## config.mk

```make
export PLATFORM = asap7
export DESIGN_NAME = uart_rx_fifo
export DESIGN_NICKNAME = d
export VERILOG_FILES = /design/src/rtl/uart_rx_fifo.sv
export SDC_FILE = /design/constraint.sdc
export NUM_CORES = 1
export LEC_CHECK = 0
export BUFFER_PORTS_ARGS = -buffer_cell BUFx4_ASAP7_75t_R
export CAP_MARGIN = 20
export CORE_MARGIN = 3
export CORE_UTILIZATION = 50
export CORNER = WC
export DETAILED_ROUTE_END_ITERATION = 7
export MAX_ROUTING_LAYER = M5
export PLACE_DENSITY = 0.69
export SYNTH_ARGS = -nofsm -noshare
export SYNTH_HDL_FRONTEND = slang
export SYNTH_SLANG_ARGS = --single-unit
export TNS_END_PERCENT = 10
```

## constraint.sdc

```tcl
# times in ps, capacitances in fF
create_clock -name clk -period 490 [get_ports clk]
set_input_delay 98 -clock clk [delete_from_list [all_inputs] [get_ports clk]]
set_output_delay 98 -clock clk [all_outputs]
set_load 5 [all_outputs]
```

## src/rtl/uart_rx_fifo.sv

```systemverilog
// 8N1 UART receiver with 2-FF input synchroniser and a FWFT byte FIFO.
// Bytes are pushed the cycle after a good stop bit and popped on valid && ready.
module uart_rx_fifo #(
   parameter int BAUD_DIV   = 868,
   parameter int FIFO_DEPTH = 8,
   parameter int CNT_W      = $clog2(FIFO_DEPTH) + 1
) (
   input  logic             clk,
   input  logic             rst_n,
   input  logic             rxd,
   input  logic             clr_err,
   input  logic             rx_ready,
   output logic             rx_valid,
   output logic [7:0]       rx_data,
   output logic             frame_err,
   output logic             overflow,
   output logic [CNT_W-1:0] fifo_cnt
);

   localparam int PTR_W = $clog2(FIFO_DEPTH);
   localparam int BW    = $clog2(BAUD_DIV);
   localparam logic [BW-1:0] LAST      = BW'(BAUD_DIV - 1);
   localparam logic [BW-1:0] HALF_LAST = BW'(BAUD_DIV / 2 - 1);
   localparam logic [CNT_W-1:0] FULL   = CNT_W'(FIFO_DEPTH);

   typedef enum logic [2:0] {
      IDLE,
      START,
      DATA,
      STOP,
      BRK
   } state_t;

   state_t state_q, state_d;

   logic             meta_q, rxs_q;
   logic [BW-1:0]    baud_q, baud_d;
   logic [2:0]       bit_q, bit_d;
   logic [7:0]       shift_q, shift_d;
   logic             push_q, push_d;
   logic             ferr_q, ferr_d;
   logic             ovf_q, ovf_d;
   logic [PTR_W-1:0] wr_ptr_q, wr_ptr_d;
   logic [PTR_W-1:0] rd_ptr_q, rd_ptr_d;
   logic [CNT_W-1:0] cnt_q, cnt_d;
   logic [7:0]       mem_q [FIFO_DEPTH];
   logic [7:0]       mem_d [FIFO_DEPTH];

   logic pop, full, wr_en, ovf_set;

   always_comb begin
      state_d = state_q;
      baud_d  = baud_q + BW'(1);
      bit_d   = bit_q;
      shift_d = shift_q;
      push_d  = 1'b0;
      ferr_d  = 1'b0;
      unique case (state_q)
         IDLE: begin
            baud_d = '0;
            if (!rxs_q) state_d = START;
         end
         START: begin
            if (baud_q == HALF_LAST) begin
               baud_d  = '0;
               bit_d   = '0;
               state_d = rxs_q ? IDLE : DATA;
            end
         end
         DATA: begin
            if (baud_q == LAST) begin
               baud_d         = '0;
               shift_d[bit_q] = rxs_q;
               if (bit_q == 3'd7) state_d = STOP;
               else               bit_d   = bit_q + 3'd1;
            end
         end
         STOP: begin
            if (baud_q == LAST) begin
               baud_d = '0;
               if (rxs_q) begin
                  push_d  = 1'b1;
                  state_d = IDLE;
               end else begin
                  ferr_d  = 1'b1;
                  state_d = BRK;
               end
            end
         end
         BRK: begin
            // hold off until the line recovers so a stuck-low line yields one error
            baud_d = '0;
            if (rxs_q) state_d = IDLE;
         end
         default: state_d = IDLE;
      endcase
   end

   always_comb begin
      full     = (cnt_q == FULL);
      pop      = (cnt_q != '0) && rx_ready;
      wr_en    = push_q && (!full || pop);
      ovf_set  = push_q && full && !pop;
      wr_ptr_d = wr_en ? wr_ptr_q + PTR_W'(1) : wr_ptr_q;
      rd_ptr_d = pop ? rd_ptr_q + PTR_W'(1) : rd_ptr_q;
      cnt_d    = cnt_q + CNT_W'(wr_en) - CNT_W'(pop);
      mem_d    = mem_q;
      if (wr_en) mem_d[wr_ptr_q] = shift_q;
      ovf_d = ovf_q;
      if (clr_err) ovf_d = 1'b0;
      if (ovf_set) ovf_d = 1'b1;
   end

   always_ff @(posedge clk or negedge rst_n) begin
      if (!rst_n) begin
         meta_q   <= 1'b1;
         rxs_q    <= 1'b1;
         state_q  <= IDLE;
         baud_q   <= '0;
         bit_q    <= '0;
         shift_q  <= '0;
         push_q   <= 1'b0;
         ferr_q   <= 1'b0;
         ovf_q    <= 1'b0;
         wr_ptr_q <= '0;
         rd_ptr_q <= '0;
         cnt_q    <= '0;
         for (int i = 0; i < FIFO_DEPTH; i++) mem_q[i] <= '0;
      end else begin
         meta_q   <= rxd;
         rxs_q    <= meta_q;
         state_q  <= state_d;
         baud_q   <= baud_d;
         bit_q    <= bit_d;
         shift_q  <= shift_d;
         push_q   <= push_d;
         ferr_q   <= ferr_d;
         ovf_q    <= ovf_d;
         wr_ptr_q <= wr_ptr_d;
         rd_ptr_q <= rd_ptr_d;
         cnt_q    <= cnt_d;
         mem_q    <= mem_d;
      end
   end

   assign rx_valid  = (cnt_q != '0);
   assign rx_data   = mem_q[rd_ptr_q];
   assign frame_err = ferr_q;
   assign overflow  = ovf_q;
   assign fifo_cnt  = cnt_q;

endmodule
```

## asap7_excerpts/config.mk

```make
# Some lines of asap7/config.mk
# The design's config.mk overrides what is set with ?=.
export DONT_USE_CELLS          = *x1p*_ASAP7* *xp*_ASAP7*
export DONT_USE_CELLS          += SDF* ICG*
export IO_PLACER_H             ?= M4
export IO_PLACER_V             ?= M5
export MIN_ROUTING_LAYER       ?= M2
export MIN_CLK_ROUTING_LAYER   ?= M4
export MAX_ROUTING_LAYER       ?= M7
```

## asap7_excerpts/tech.lef

```lef
# Some lines of asap7/lef/asap7_tech_1x_201209.lef
LAYER M1
  TYPE ROUTING ;
  DIRECTION VERTICAL ;
  PITCH 0.036 ;
  WIDTH 0.018 ;
END M1
LAYER M2
  TYPE ROUTING ;
  DIRECTION HORIZONTAL ;
  WIDTH 0.018 ;
  PITCH 0.045 0.036 ;
END M2
LAYER M3
  TYPE ROUTING ;
  DIRECTION VERTICAL ;
  PITCH 0.036 ;
  WIDTH 0.018 ;
END M3
LAYER M4
  TYPE ROUTING ;
  DIRECTION HORIZONTAL ;
  PITCH 0.048 ;
  WIDTH 0.024 ;
END M4
LAYER M5
  TYPE ROUTING ;
  DIRECTION VERTICAL ;
  PITCH 0.048 ;
  WIDTH 0.024 ;
END M5
LAYER M6
  TYPE ROUTING ;
  DIRECTION HORIZONTAL ;
  PITCH 0.064 ;
  WIDTH 0.032 ;
END M6
LAYER M7
  TYPE ROUTING ;
  DIRECTION VERTICAL ;
  PITCH 0.064 ;
  WIDTH 0.032 ;
  TYPE ROUTING ;
  DIRECTION VERTICAL ;
END M7
# Some lines of asap7/lef/asap7sc7p5t_28_R_1x_220121a.lef
SITE asap7sc7p5t
  CLASS CORE ;
  SIZE 0.054 BY 0.270 ;
END asap7sc7p5t
```

## asap7_excerpts/setRC.tcl

```tcl
# Some lines of asap7/setRC.tcl
# kohm/um and fF/um, for estimates until the routed wires are extracted.
set_layer_rc -layer M2 -resistance 4.62311E-02 -capacitance 1.84542E-01
set_layer_rc -layer M3 -resistance 3.63251E-02 -capacitance 1.53955E-01
set_layer_rc -layer M4 -resistance 2.03083E-02 -capacitance 1.89434E-01
set_layer_rc -layer M5 -resistance 1.93005E-02 -capacitance 1.71593E-01
set_layer_rc -layer M6 -resistance 1.18619E-02 -capacitance 1.76146E-01
set_layer_rc -layer M7 -resistance 1.25311E-02 -capacitance 1.47030E-01
set_wire_rc -signal -resistance 3.23151E-02 -capacitance 1.73323E-01
set_wire_rc -clock -resistance 5.13971E-02 -capacitance 1.44549E-01
```

## asap7_excerpts/cells.lib

```liberty
/* Parts of the Liberty data used for synthesis and timing (excerpt, values as in the source).
   Cells: for some kinds of gate, the type with the most instances after synthesis (run 1). It also
   covers part of the worst setup path after layout (run 1). Some of that path's arcs have their
   delay table, in full. Units and nominal conditions, the same in each file, are given once. Other
   cells, attributes and tables are omitted. */
/* asap7/lib/NLDM/asap7sc7p5t_AO_RVT_SS_nldm_211120.lib.gz */
library (asap7sc7p5t_AO_RVT_SS_nldm_211120) {
  delay_model : table_lookup;
  capacitive_load_unit (1,ff);
  leakage_power_unit : "1pW";
  time_unit : "1ps";
  voltage_unit : "1V";
  input_threshold_pct_fall : 50;
  input_threshold_pct_rise : 50;
  nom_temperature : 100;
  nom_voltage : 0.63;
  output_threshold_pct_fall : 50;
  output_threshold_pct_rise : 50;
  slew_lower_threshold_pct_fall : 10;
  slew_lower_threshold_pct_rise : 10;
  slew_upper_threshold_pct_fall : 90;
  slew_upper_threshold_pct_rise : 90;
  operating_conditions (PVT_0P63V_100C) {
    process : 1;
    temperature : 100;
    voltage : 0.63;
  }
  cell (AOI21x1_ASAP7_75t_R) {
    area : 0.11664;
    leakage_power () {
      value : 1808.77;
    }
    pin (Y) {
      direction : output;
      function : "(!A1 * !B) + (!A2 * !B)";
    }
    pin (A1) {
      direction : input;
      capacitance : 1.02945;
    }
    pin (A2) {
      direction : input;
      capacitance : 0.885352;
    }
    pin (B) {
      direction : input;
      capacitance : 1.06635;
    }
  }
}
/* asap7/lib/NLDM/asap7sc7p5t_INVBUF_RVT_SS_nldm_220122.lib.gz */
library (asap7sc7p5t_INVBUF_RVT_SS_nldm_211120) {
  cell (INVx1_ASAP7_75t_R) {
    area : 0.04374;
    leakage_power () {
      value : 707.158;
    }
    pin (Y) {
      direction : output;
      function : "!A";
    }
    pin (A) {
      direction : input;
      capacitance : 0.578766;
    }
  }
}
/* asap7/lib/NLDM/asap7sc7p5t_OA_RVT_SS_nldm_211120.lib.gz */
library (asap7sc7p5t_OA_RVT_SS_nldm_211120) {
  lu_table_template (delay_template_7x7_x1) {
    variable_1 : input_net_transition;
    variable_2 : total_output_net_capacitance;
  }
  cell (OA211x2_ASAP7_75t_R) {
    area : 0.11664;
    pin (Y) {
      direction : output;
      function : "(A1 * B * C) + (A2 * B * C)";
      timing () {
        related_pin : "A2";
        timing_sense : positive_unate;
        timing_type : combinational;
        cell_fall (delay_template_7x7_x1) {
          index_1 ("5, 10, 20, 40, 80, 160, 320");
          index_2 ("1.44, 2.88, 5.76, 11.52, 23.04, 46.08, 92.16");
          values ( \
            "48.666, 54.7872, 64.5092, 80.645, 109.886, 166.202, 278.06", \
            "50.0065, 56.1222, 65.7965, 82.0525, 111.264, 167.607, 279.45", \
            "52.4528, 58.554, 68.2722, 84.5117, 113.744, 170.089, 281.951", \
            "58.2497, 64.3504, 74.0541, 90.2688, 119.549, 175.933, 287.756", \
            "70.5449, 76.6304, 86.3603, 102.518, 131.786, 188.052, 299.871", \
            "88.66, 95.2225, 105.325, 122.179, 151.641, 207.836, 319.654", \
            "113.472, 120.685, 131.54, 148.657, 179.026, 235.326, 346.927" \
          );
        }
      }
    }
    pin (A1) {
      direction : input;
      capacitance : 0.452518;
    }
    pin (A2) {
      direction : input;
      capacitance : 0.481403;
    }
    pin (B) {
      direction : input;
      capacitance : 0.364942;
    }
    pin (C) {
      direction : input;
      capacitance : 0.375156;
    }
  }
}
/* asap7/lib/NLDM/asap7sc7p5t_SEQ_RVT_SS_nldm_220123.lib */
library (asap7sc7p5t_SEQ_RVT_SS_nldm_220123) {
  cell (DFFASRHQNx1_ASAP7_75t_R) {
    area : 0.37908;
    leakage_power () {
      value : 4004.39;
    }
    pin (QN) {
      direction : output;
      function : "IQN";
    }
    pin (CLK) {
      direction : input;
      capacitance : 0.433982;
    }
    pin (D) {
      direction : input;
      capacitance : 0.527811;
    }
    pin (RESETN) {
      direction : input;
      capacitance : 0.704025;
    }
    pin (SETN) {
      direction : input;
      capacitance : 1.02641;
    }
    ff (IQN,IQNN) {
      clear : "!SETN";
      clocked_on : "CLK";
      next_state : "!D";
      preset : "!RESETN";
    }
  }
}
/* asap7/lib/NLDM/asap7sc7p5t_SIMPLE_RVT_SS_nldm_211120.lib.gz */
library (asap7sc7p5t_SIMPLE_RVT_SS_nldm_211120) {
  lu_table_template (delay_template_7x7_x1) {
    variable_1 : input_net_transition;
    variable_2 : total_output_net_capacitance;
  }
  cell (AND3x1_ASAP7_75t_R) {
    area : 0.08748;
    leakage_power () {
      value : 1507.8;
    }
    pin (Y) {
      direction : output;
      function : "(A * B * C)";
    }
    pin (A) {
      direction : input;
      capacitance : 0.548668;
    }
    pin (B) {
      direction : input;
      capacitance : 0.511133;
    }
    pin (C) {
      direction : input;
      capacitance : 0.510343;
    }
  }
  cell (NAND2x1_ASAP7_75t_R) {
    area : 0.08748;
    leakage_power () {
      value : 1019.9;
    }
    pin (Y) {
      direction : output;
      function : "(!A) + (!B)";
    }
    pin (A) {
      direction : input;
      capacitance : 0.924899;
    }
    pin (B) {
      direction : input;
      capacitance : 0.924444;
    }
  }
  cell (OR3x1_ASAP7_75t_R) {
    area : 0.08748;
    pin (Y) {
      direction : output;
      function : "(A) + (B) + (C)";
      timing () {
        related_pin : "C";
        timing_sense : positive_unate;
        timing_type : combinational;
        cell_fall (delay_template_7x7_x1) {
          index_1 ("5, 10, 20, 40, 80, 160, 320");
          index_2 ("0.72, 1.44, 2.88, 5.76, 11.52, 23.04, 46.08");
          values ( \
            "43.1336, 48.6578, 57.6897, 73.1781, 101.795, 157.706, 269.092", \
            "44.2832, 49.8127, 58.8612, 74.3498, 102.966, 158.86, 270.26", \
            "46.2898, 51.8108, 60.8392, 76.32, 104.954, 160.882, 272.265", \
            "49.9615, 55.4759, 64.4735, 79.9924, 108.598, 164.506, 275.89", \
            "55.8616, 61.5917, 70.8082, 86.4769, 115.17, 171.063, 282.463", \
            "63.9555, 70.0792, 79.7669, 95.8531, 124.937, 181.136, 292.48", \
            "75.9836, 82.5547, 92.858, 109.67, 139.301, 195.703, 307.468" \
          );
        }
      }
    }
    pin (A) {
      direction : input;
      capacitance : 0.549179;
    }
    pin (B) {
      direction : input;
      capacitance : 0.510903;
    }
    pin (C) {
      direction : input;
      capacitance : 0.511424;
    }
  }
}
```

* Yosys cells after proc, flatten, opt, wreduce, memory -nomap -nowiden
Index checks and enable logic that the tools add are counted.
Operators by class: add/sub/neg operators 6, magnitude comparators 5, equal/unequal tests 15, muxes and demuxes 33, bitwise gates (word level) 2, reductions and logical operators 18
Operators with widths (count):
- bitwise mux 64 bit | 1
- 2-to-1 mux 3 bit | 10
- one-hot mux 10 bit (3 select lines) | 1
- binary-select mux 8 bit (select 3 bit) | 1
- demux 8 bit (select 3 bit) | 1
- 2-to-1 mux 8 bit | 3
- 2-to-1 mux 10 bit | 2
- one-hot mux 3 bit (5 select lines) | 1
- inequality test 2 bit, second input constant | 7
- adder 10 x 1 -> 10 bit, second input constant | 1
- == test 10 bit, second input constant | 1
- == test 10 x 9 -> 1 bit, second input constant | 1
- adder 3 x 1 -> 3 bit, second input constant | 3
- 2-to-1 mux 1 bit | 9
- bitwise mux 8 bit | 1
- greater-or-equal comparator 4 bit, second input constant | 2
- inverter 3 -> 4 bit | 2
- == test 3 x 2 -> 1 bit, second input constant | 2
- == test 3 bit, second input constant | 2
- logical AND 1 bit | 6
- one-hot mux 3 bit (2 select lines) | 1
- AND reduction 6 bit | 1
- adder 4 x 1 -> 4 bit | 1
- == test 4 bit, second input constant | 1
- 15 further kinds | 18
Storage, ports and cells: register bits after elaboration 103, input port bits 5, output and inout port bits 15

* Logic depth before layout (Yosys ltp)
Gate-level depths: netlist (run 1).
word-level depth 6, gate-level depth with buffers 7

* Worst setup path after synthesis (run 1)
OpenSTA, ideal clock, no wires.
path kind flip-flop to output port, start point register rd_ptr_q[0], end point output port rx_data[1], arrival time 342.0 ps, required time 392.0 ps, setup slack 50.0 ps, cell stages (with the launch flop) 7, cell sequence DFFASRHQNx1 -> BUFx2 -> BUFx2 -> NAND2x1 -> OA211x2 -> OR3x1 -> OA21x2
On the way: longest elaborated chain between the ends 4
Ends and longest elaborated chain:
- start, declared | line 44 | logic [PTR_W-1:0] rd_ptr_q, rd_ptr_d;
- start signal, assigned | line 140 | rd_ptr_q <= rd_ptr_d;
- inverter 3 -> 4 bit (not written as such) | line 147 | assign rx_data = mem_q[rd_ptr_q];
- binary-select mux 8 bit (select 3 bit) | line 147
- 2-to-1 mux 8 bit (not written as such) (2 in a row) | line 147
- end, declared | line 14 | output logic [7:0] rx_data,
Every way passes these cells. The select of a mux whose other input is x is not followed.

* Final worst setup path (run 1)
start point register rd_ptr_q[1], end point output port rx_data[7]
Same word-level chain as after synthesis.

* Cells and area after synthesis (run 1), for the excerpt's cell types
Cells by type:
- DFFASRHQNx1 | count 103, area 39.045 um2
- INVx1 | count 60, area 2.624 um2
- NAND2x1 | count 54, area 4.724 um2
- AOI21x1 | count 52, area 6.065 um2
- AND3x1 | count 42, area 3.674 um2
- OA211x2 | count 25, area 2.916 um2
- OR3x1 | count 20, area 1.750 um2
- other types (22) | count 204, area 20.193 um2
- total | count 560, area 80.992 um2

* Worst setup path after layout (run 1), arc by arc
Loads are pin plus wire capacitance. Wire resistance can move a delay away from a plain table lookup.
Launch: path kind flip-flop to output port, launch clock arrival 97.7 ps
Arc by arc:
- DFFASRHQNx1 | arc CLK to QN, edge in and out rise to fall, wire delay to the input 0.0 ps, slew at the input 42.1 ps, output load 2.12 fF, arc delay 109.4 ps
- BUFx3 | arc A to Y, edge in and out fall to fall, wire delay to the input 0.1 ps, slew at the input 52.9 ps, output load 3.86 fF, arc delay 45.7 ps
- BUFx3 | arc A to Y, edge in and out fall to fall, wire delay to the input 0.6 ps, slew at the input 22.0 ps, output load 4.96 fF, arc delay 38.1 ps
- OA211x2 | arc A2 to Y, edge in and out fall to fall, wire delay to the input 0.4 ps, slew at the input 24.8 ps, output load 0.67 fF, arc delay 50.6 ps
- OR3x1 | arc C to Y, edge in and out fall to fall, wire delay to the input 0.1 ps, slew at the input 20.3 ps, output load 0.76 fF, arc delay 46.6 ps
- AND2x2 | arc A to Y, edge in and out fall to fall, wire delay to the input 0.1 ps, slew at the input 20.3 ps, output load 2.01 fF, arc delay 36.7 ps
- BUFx6f | arc A to Y, edge in and out fall to fall, wire delay to the input 0.5 ps, slew at the input 18.7 ps, output load 5.31 fF, arc delay 30.8 ps
At the end point: arrival time 458.2 ps, required time 392.0 ps, setup slack -66.2 ps

==> metrics.csv, run 1 <==
stage,metric,value,unit
layout,drive_gt1_share,27.4,%
floorplan,die_x,18.7,µm
synthesis,yosys_register_bits,103,
global_routing,first_global_vias,5099,
worst_setup_path,reg2reg_slack,39,ps
timing,final-hold-violation-count,0,
global_routing,track_usage,7.61,%
power_and_ir_drop,p_int,349,µW
clock_tree,htreeDepth,3,
detailed_routing,first_pass_iters,4,
worst_setup_path,r2r-start,baud_q[1]$_DFF_PN0_,
power_and_ir_drop,p_per_area,5900,nW/µm²
worst_setup_path,critPathMaxFanout,6,
floorplan,start_util,51.4,%
layout,n_antenna_cell,0,
synthesis,synthArstFlopShare,100,%
clock_tree,path_clk_slew,44,ps
floorplan,die_area,351,µm²
detailed_routing,top_layer,M5,
worst_setup_path,reg2reg_depth,5,
power_and_ir_drop,p_seq_share,28.2,%
power_and_ir_drop,p_comb_share,50.8,%
timing,rsz0062_at_grt,true,
timing,finalSetupViolCount,8,
timing,tns,-473,ps
layout,n_fill_cell,853,
placed_design,place.gp.congestion,0.625,
floorplan,coreArea,158,µm²
floorplan,io_pins,20,
layout,syn2layout_area_growth,15.7,%
timing,period_needed,556,ps
timing,fin_ws,-66.2,ps
synthesis,synthCells,560,
global_routing,grt_pass1_wl,2630,µm
clock_tree,clock_latency,98,ps
placed_design,place_ws,27.2,ps
power_and_ir_drop,power,552,µW
timing,slew_violations,0,
global_routing,grt_overflow,0,
layout,fin_area,93.7,µm²
power_and_ir_drop,p_leak,1010,nW
detailed_routing,drc_errors,0,
clock_tree,clockBufferDepth,2,
layout,layout_common_cells,"DFFASRHQNx1, TIEHIx1, INVx1",
synthesis,yosysUniqueCellTypes,29,
worst_setup_path,worst_setup_path_start_kind,flop,
placed_design,place_hpwl,1210,µm
timing,fin_skew,6.64,ps
timing,clock.fmax,1800,MHz
detailed_routing,wl_per_cell,2.12,µm
clock_tree,cts_buffers,9,
run,cap_violations,0,
hold_path,hold_path.class,in -> async,
power_and_ir_drop,ir_worst_vdd,0.00243,V
timing,worst_slew_pin_slew,201,ps
clock_tree,clock-sinks,103,
synthesis,synth-seq-area-share,48.2,%
synthesis,synth_area,81.0,µm²
power_and_ir_drop,p_switching,202,µW
placed_design,port_buffers,19,
worst_setup_path,crit_path_start,rd_ptr_q[1]$_DFFE_PN0P_,
synthesis,avgSynthCellArea,0.145,µm²
detailed_routing,wl_m2,631,µm
clock_tree,cts_tree,built,
worst_setup_path,r2r_end,shift_q[3]$_DFFE_PN0P_,
detailed_routing,drtAntennaViolNets,0,
worst_setup_path,cp.arrival,458,ps
timing,period_share,114,%
detailed_routing,route.vias.total,5694,
power_and_ir_drop,p_clk_share,20.9,%
synthesis,yosys_most_used_dff,DFFASRHQNx1,
layout,final_nets,703,
detailed_routing,m3WireLength,847,µm
placed_design,place_area,90.0,µm²
worst_setup_path,path_class,reg -> out,
worst_setup_path,worstPathRequired,392,ps
detailed_routing,drtIter0Drc,140,
global_routing,grt_max_degree,54,
worst_setup_path,crit_end,rx_data[7],
power_and_ir_drop,p_sw_share,36.6,%
synthesis,yosys_warnings,1,
floorplan,die_h,18.7,µm
detailed_routing,drt-total-wl,1680,µm
timing,slew_headroom,37.2,%
layout,final_util,59.4,%
run_status,failed_checks,setup timing,
detailed_routing,wl_m4,183,µm
floorplan,rows,46,
detailed_routing,post_drt_via_cell_ratio,7.18,
run_status,status,finished with violations,
worst_setup_path,end_kind,primary output,
clock_tree,cts_root_buffer,BUFx4,
registers in the layout, summed over array words and instances (netlist names):
name       cells
rd_ptr_q       3
fifo_cnt       4
frame_err      1
mem_q         64
bit_q          3
baud_q        10
overflow       1
state_q        3
push_q         1
rxs_q          1
wr_ptr_q       3
shift_q        8
meta_q         1
cell usage after synthesis (6+ instances only):
library cell  count  area share [%]
OR3x1            20             2.2
OA21x2           36             4.5
AOI21x1          52             7.5
NOR2x1           10             1.1
AND4x1           15             1.9
OR2x2            12             1.3
DFFASRHQNx1     103              48
AND3x1           42             4.5
NAND2x1          54             5.8
OR5x1             7             1.0
XNOR2x2           9             1.8
OR4x1             6            0.76
BUFx2            32             2.9
OAI21x1          11             1.6
INVx1            60             3.2
OA211x2          25             3.6
AND2x2           31             3.3
AO21x1           17             1.8
through the flow:
step                hold slack, ps  cells
global placement              67.5    769
global route                  20.9    793
CTS                           1.93    788
detailed placement            68.1    769
finish                        31.6    793
floorplan                     55.2    662
cell type report:
type	instances	area [µm²]	share of cell area, %
flip-flops and latches	103	39.0	41.7
well taps	92	2.68	2.86
tie cells	103	4.51	4.81
clock inverters	1	0.0875	0.0934
repair buffers	58	6.12	6.54
inverters	60	2.68	2.86
multi-input cells	362	36.8	39.3
clock buffers	14	1.78	1.90
power by group through the flow:
stage / sequential, mW / combinational [mW] / clock (mW)
2_1_floorplan: 0.162 / 0.179 / 0
3_3_place_gp: 0.161 / 0.238 / 0
3_5_place_dp: 0.161 / 0.239 / 0
4_1_cts: 0.157 / 0.259 / 0.116
5_1_grt: 0.156 / 0.292 / 0.122
6_report: 0.156 / 0.281 / 0.116
worst min path at each step:
stage	start	to	slack (ps)	cells past startpoint
after floorplan	rst_n	meta_q$_DFF_PN1_	55	0
after global placement	meta_q$_DFF_PN1_	rxs_q$_DFF_PN1_	68	1
after detailed placement	meta_q$_DFF_PN1_	rxs_q$_DFF_PN1_	68	1
after CTS	rxd	meta_q$_DFF_PN1_	2	1
after global routing	rxd	meta_q$_DFF_PN1_	21	2
final	rst_n	mem_q[37]$_DFFE_PN0P_	32	1
logic make-up (layout without fill, tap and decap cells):
kind of cell | Yosys count | count (layout) | synth area share [%]
XOR/XNOR | 12 | 12 | 2.39
AND/OR/NAND/NOR | 202 | 202 | 22.6
flip-flops | 103 | 103 | 48.2
AO/OA/AOI/OAI | 147 | 147 | 20.1
other | 1 | 103 | 0.0540
buffers and inverters | 94 | 133 | 6.34
adder cells (fa/ha/maj) | 1 | 1 | 0.252
critical path, cell delays in order, from the launching register on:
cell and delay [ps]:
DFFASRHQNx1 109, BUFx3 46, BUFx3 38, OA211x2 51, OR3x1 47, AND2x2 37
BUFx6f 31
metal layers:
layer,track usage [%],up-vias
M7,-,-
M5,0.967,0
M3,11.9,347
M6,-,0
M4,2.37,21
M1,-,2074
M2,13.1,3252
timing repair:
item	4_1_cts	5_1_grt
hold buffers	0	1
setup buffers	2	2
setup endpoints to repair	8	9
hold endpoints to repair	0	1
pin swaps	1	5
gates cloned	2	2
resized for setup	16	23
(Power assumes the default switching activity.)
==> run 2, diff against run 1 <==
- ABC_AREA: default -> 1
==> run 2 against run 1 <==
The flow still finishes with violations (setup timing). Cell count down 0.25%. Wire length down 15%. Area after synthesis up 3.5%. Critical path type unchanged. Critical endpoint is now rx_data[0]. Die area up 2.3%. Sequential share of layout area down 0.29 points. Total power down 3.6%. Final area up 0.70%.
==> metrics.csv, run 2 <==
stage,metric,value,unit,change
run_status,status,finished with violations,,
run_status,failed_checks,setup timing,,
timing,worst_slew_pin_slew,209,ps,+8.25 ps
clock_tree,cts_tree,built,,
worst_setup_path,worstPathRequired,392,ps,about the same
clock_tree,cts_buffers,9,,unchanged
detailed_routing,route.vias.total,5182,,-9.0%
detailed_routing,drtIter0Drc,55,,-61%
floorplan,die_area,359,µm²,+2.3%
power_and_ir_drop,ir_worst_vdd,0.00226,V,-7.0%
worst_setup_path,critPathMaxFanout,5,,-1
synthesis,yosys_warnings,1,,unchanged
timing,finalSetupViolCount,8,,unchanged
worst_setup_path,worst_setup_path_start_kind,flop,,
synthesis,yosysTopAreaCellShare,46.6,%,-1.6 points
layout,reg.largest.list,"mem_q: 64 flops, baud_q: 10 flops, shift_q: 8 flops",,
global_routing,grt_pass1_wl,2410,µm,-8.3%
global_routing,grtUsagem2,10.7,%,-2.4 points
global_routing,grt_max_degree,52,,-3.7%
power_and_ir_drop,p_leak,930,nW,-7.6%
placed_design,port_buffers,19,,unchanged
global_routing,first_global_vias,4885,,-4.2%
layout,multi_input_area,37.9,µm²,+3.1%
timing,tns,-380,ps,+92.6 ps
floorplan,coreArea,164,µm²,+3.9%
layout,largest_register,mem_q,,
run,cap_violations,0,,unchanged
synthesis,synthArstFlopShare,100,%,unchanged
detailed_routing,drc_errors,0,,unchanged
global_routing,gr-usage-m3,10.9,%,-0.95 points
synthesis,synth_area,83.8,µm²,+3.5%
timing,fin_ws,-49.6,ps,+16.7 ps
placed_design,place_ws,16.2,ps,-10.9 ps
synthesis,yosys_register_bits,103,,unchanged
global_routing,grt_overflow,0,,unchanged
placed_design,place.gp.congestion,0.586,,-6.1%
layout,layout_common_cells,"DFFASRHQNx1, TIEHIx1, OAI21x1",,
worst_setup_path,end_kind,primary output,,
layout,drive_gt1_share,16.6,%,-11 points
worst_setup_path,path_class,reg -> out,,
synthesis,synth_area_leaders,"DFFASRHQNx1, OAI21x1, NAND2x1",,
timing,period_needed,540,ps,-16.7 ps
synthesis,yosys-top-cells-count,"DFFASRHQNx1, OAI21x1, NAND2x1",,
detailed_routing,wl_m4,92,µm,-50%
floorplan,rows,47,,+2.2%
clock_tree,cts_root_buffer,BUFx4,,
timing,rsz0062_at_grt,true,,
synthesis,avgSynthCellArea,0.150,µm²,+3.8%
clock_tree,htreeDepth,3,,unchanged
timing,fin_skew,7.38,ps,+0.737 ps
synthesis,synth-seq-area-share,46.6,%,-1.6 points
floorplan,start_util,51.2,%,-0.23 points
timing,final-hold-violation-count,0,,unchanged
global_routing,busiest_layer,M3,,
synthesis,yosys_most_used_dff,DFFASRHQNx1,,
synthesis,synth_most_common_cell,DFFASRHQNx1,,
placed_design,place_hpwl,1110,µm,-8.3%
synthesis,yosysUniqueCellTypes,35,,+21%
detailed_routing,wl_m2,536,µm,-15%
clock_tree,clockBufferDepth,2,,unchanged
timing,slew_headroom,34.7,%,-2.6 points
worst_setup_path,cp.arrival,442,ps,-17 ps
floorplan,die_h,18.9,µm,+1.2%
detailed_routing,m3WireLength,779,µm,-8.0%
global_routing,track_usage,6.54,%,-1.1 points
clock_tree,clock-sinks,103,,unchanged
detailed_routing,drtAntennaViolNets,0,,unchanged
timing,slew_violations,0,,unchanged
clock_tree,clock_latency,98,ps,about the same
timing,period_share,110,%,-3.4 points
layout,final_nets,699,,-0.57%
detailed_routing,wl_per_cell,1.82,µm,-15%
hold_path,hold_path.class,in -> reg,,
detailed_routing,post_drt_via_cell_ratio,6.55,,-8.8%
global_routing,m4_usage,1.59,%,-0.78 points
power_and_ir_drop,p_per_area,5640,nW/µm²,-4.3%
clock_tree,path_clk_slew,45,ps,about the same
layout,largest_register_ffs,64,,unchanged
detailed_routing,first_pass_iters,4,,unchanged
synthesis,synthCells,558,,-0.36%
timing,clock.fmax,1850,MHz,+3.1%
synthesis,yosysTopAreaCell,DFFASRHQNx1,,
floorplan,die_x,18.9,µm,+1.2%
floorplan,io_pins,20,,unchanged
layout,seqCellArea,39.0,µm²,unchanged
layout,n_antenna_cell,0,,unchanged
detailed_routing,drt-total-wl,1440,µm,-15%
layout,n_fill_cell,860,,+0.82%
layout,syn2layout_area_growth,12.6,%,
[run 2: changes by cell type after synthesis, sizes merged, moves of 13 or more]
cell,delta
AND3,-30
NAND2,+28
OA211,-24
INV,+20
OAI21,+70
AND2,-22
NOR2,+31
OA21,-33
AOI21,-17
AND4,-13
[run 2: final timing paths]
check	startpoint	end	slack, ps	cells after the start
min in group asynchronous	rst_n	mem_q[52]$_DFFE_PN0P_	25	1
worst max register to register	fifo_cnt[1]$_DFF_PN0_	mem_q[46]$_DFFE_PN0P_	26	8
worst min-delay path	clr_err	overflow$_DFFE_PN0P_	12	2
max in group asynchronous	rst_n	fifo_cnt[0]$_DFF_PN0_	312	2
worst min register to register	meta_q$_DFF_PN1_	rxs_q$_DFF_PN1_	68	1
worst max-delay path	rd_ptr_q[0]$_DFFE_PN0P_	rx_data[0]	-50	6
[run 2: layout make-up]
type	instances	area share, %
repair buffers	46	5.01
tie cells	103	4.78
inverters	80	3.93
multi-input cells	350	40.2
well taps	94	2.91
clock inverters	2	0.170
clock buffers	13	1.64
flip-flops and latches	103	41.4
[run 2: metrics by stage]
stage	std cells	hold slack (ps)	area (µm²)	util (%)	power (mW)
4_1_cts	790	3.48	94.3	57.6	0.536
2_1_floorplan	660	55.2	88.3	-	0.346
3_3_place_gp	768	68.5	91.3	55.7	0.401
3_5_place_dp	768	68.6	91.3	55.7	0.403
5_1_grt	791	2.86	94.3	57.6	0.551
6_report	791	11.8	94.3	57.6	0.532
[run 2: power breakdown]
part	internal [mW]	leakage, nW	switching, mW
clock	0.0464	29.1	0.0601
combinational	0.123	631	0.132
sequential	0.160	270	0.0107
[run 2: worst max-delay path, cell delays in order (launching register included)]
cell and delay [ps]:
DFFASRHQNx1 118, BUFx3 51, NOR2x2 24, AO22x1 44, OR3x1 42, AND2x2 32, BUFx6f 29
[run 2: kinds of logic (layout without fill, tap and decap cells)]
logic type	Yosys count	after routing	synth area share [%]
DFF	103	103	46.6
AOI/OAI and AO/OA	161	161	22.4
buffers and inverters	106	141	8.44
xor gates and xnor gates	12	12	2.30
adders and majority gates	1	1	0.244
other	1	103	0.0522
and+or+nand+nor	174	176	20.0
[run 2: metal layers]
metal  vias to the layer above  share of wire, %
M1                        1978                 -
M2                        2984                37
M3                         187                54
M4                          33               6.4
M5                           0               1.9
M6                           0                 0
M7                           -                 0
[run 2: repair_timing]
| item | 4_1_cts | 5_1_grt |
|---|---|---|
| cloned | 2 | 0 |
| pin swaps | 4 | 4 |
| setup endpoints to repair | 8 | 9 |
| gates resized for setup | 29 | 0 |
| endpoints found under the hold margin | 0 | 1 |
| setup buffers | 5 | 0 |
| hold buffers | 0 | 1 |
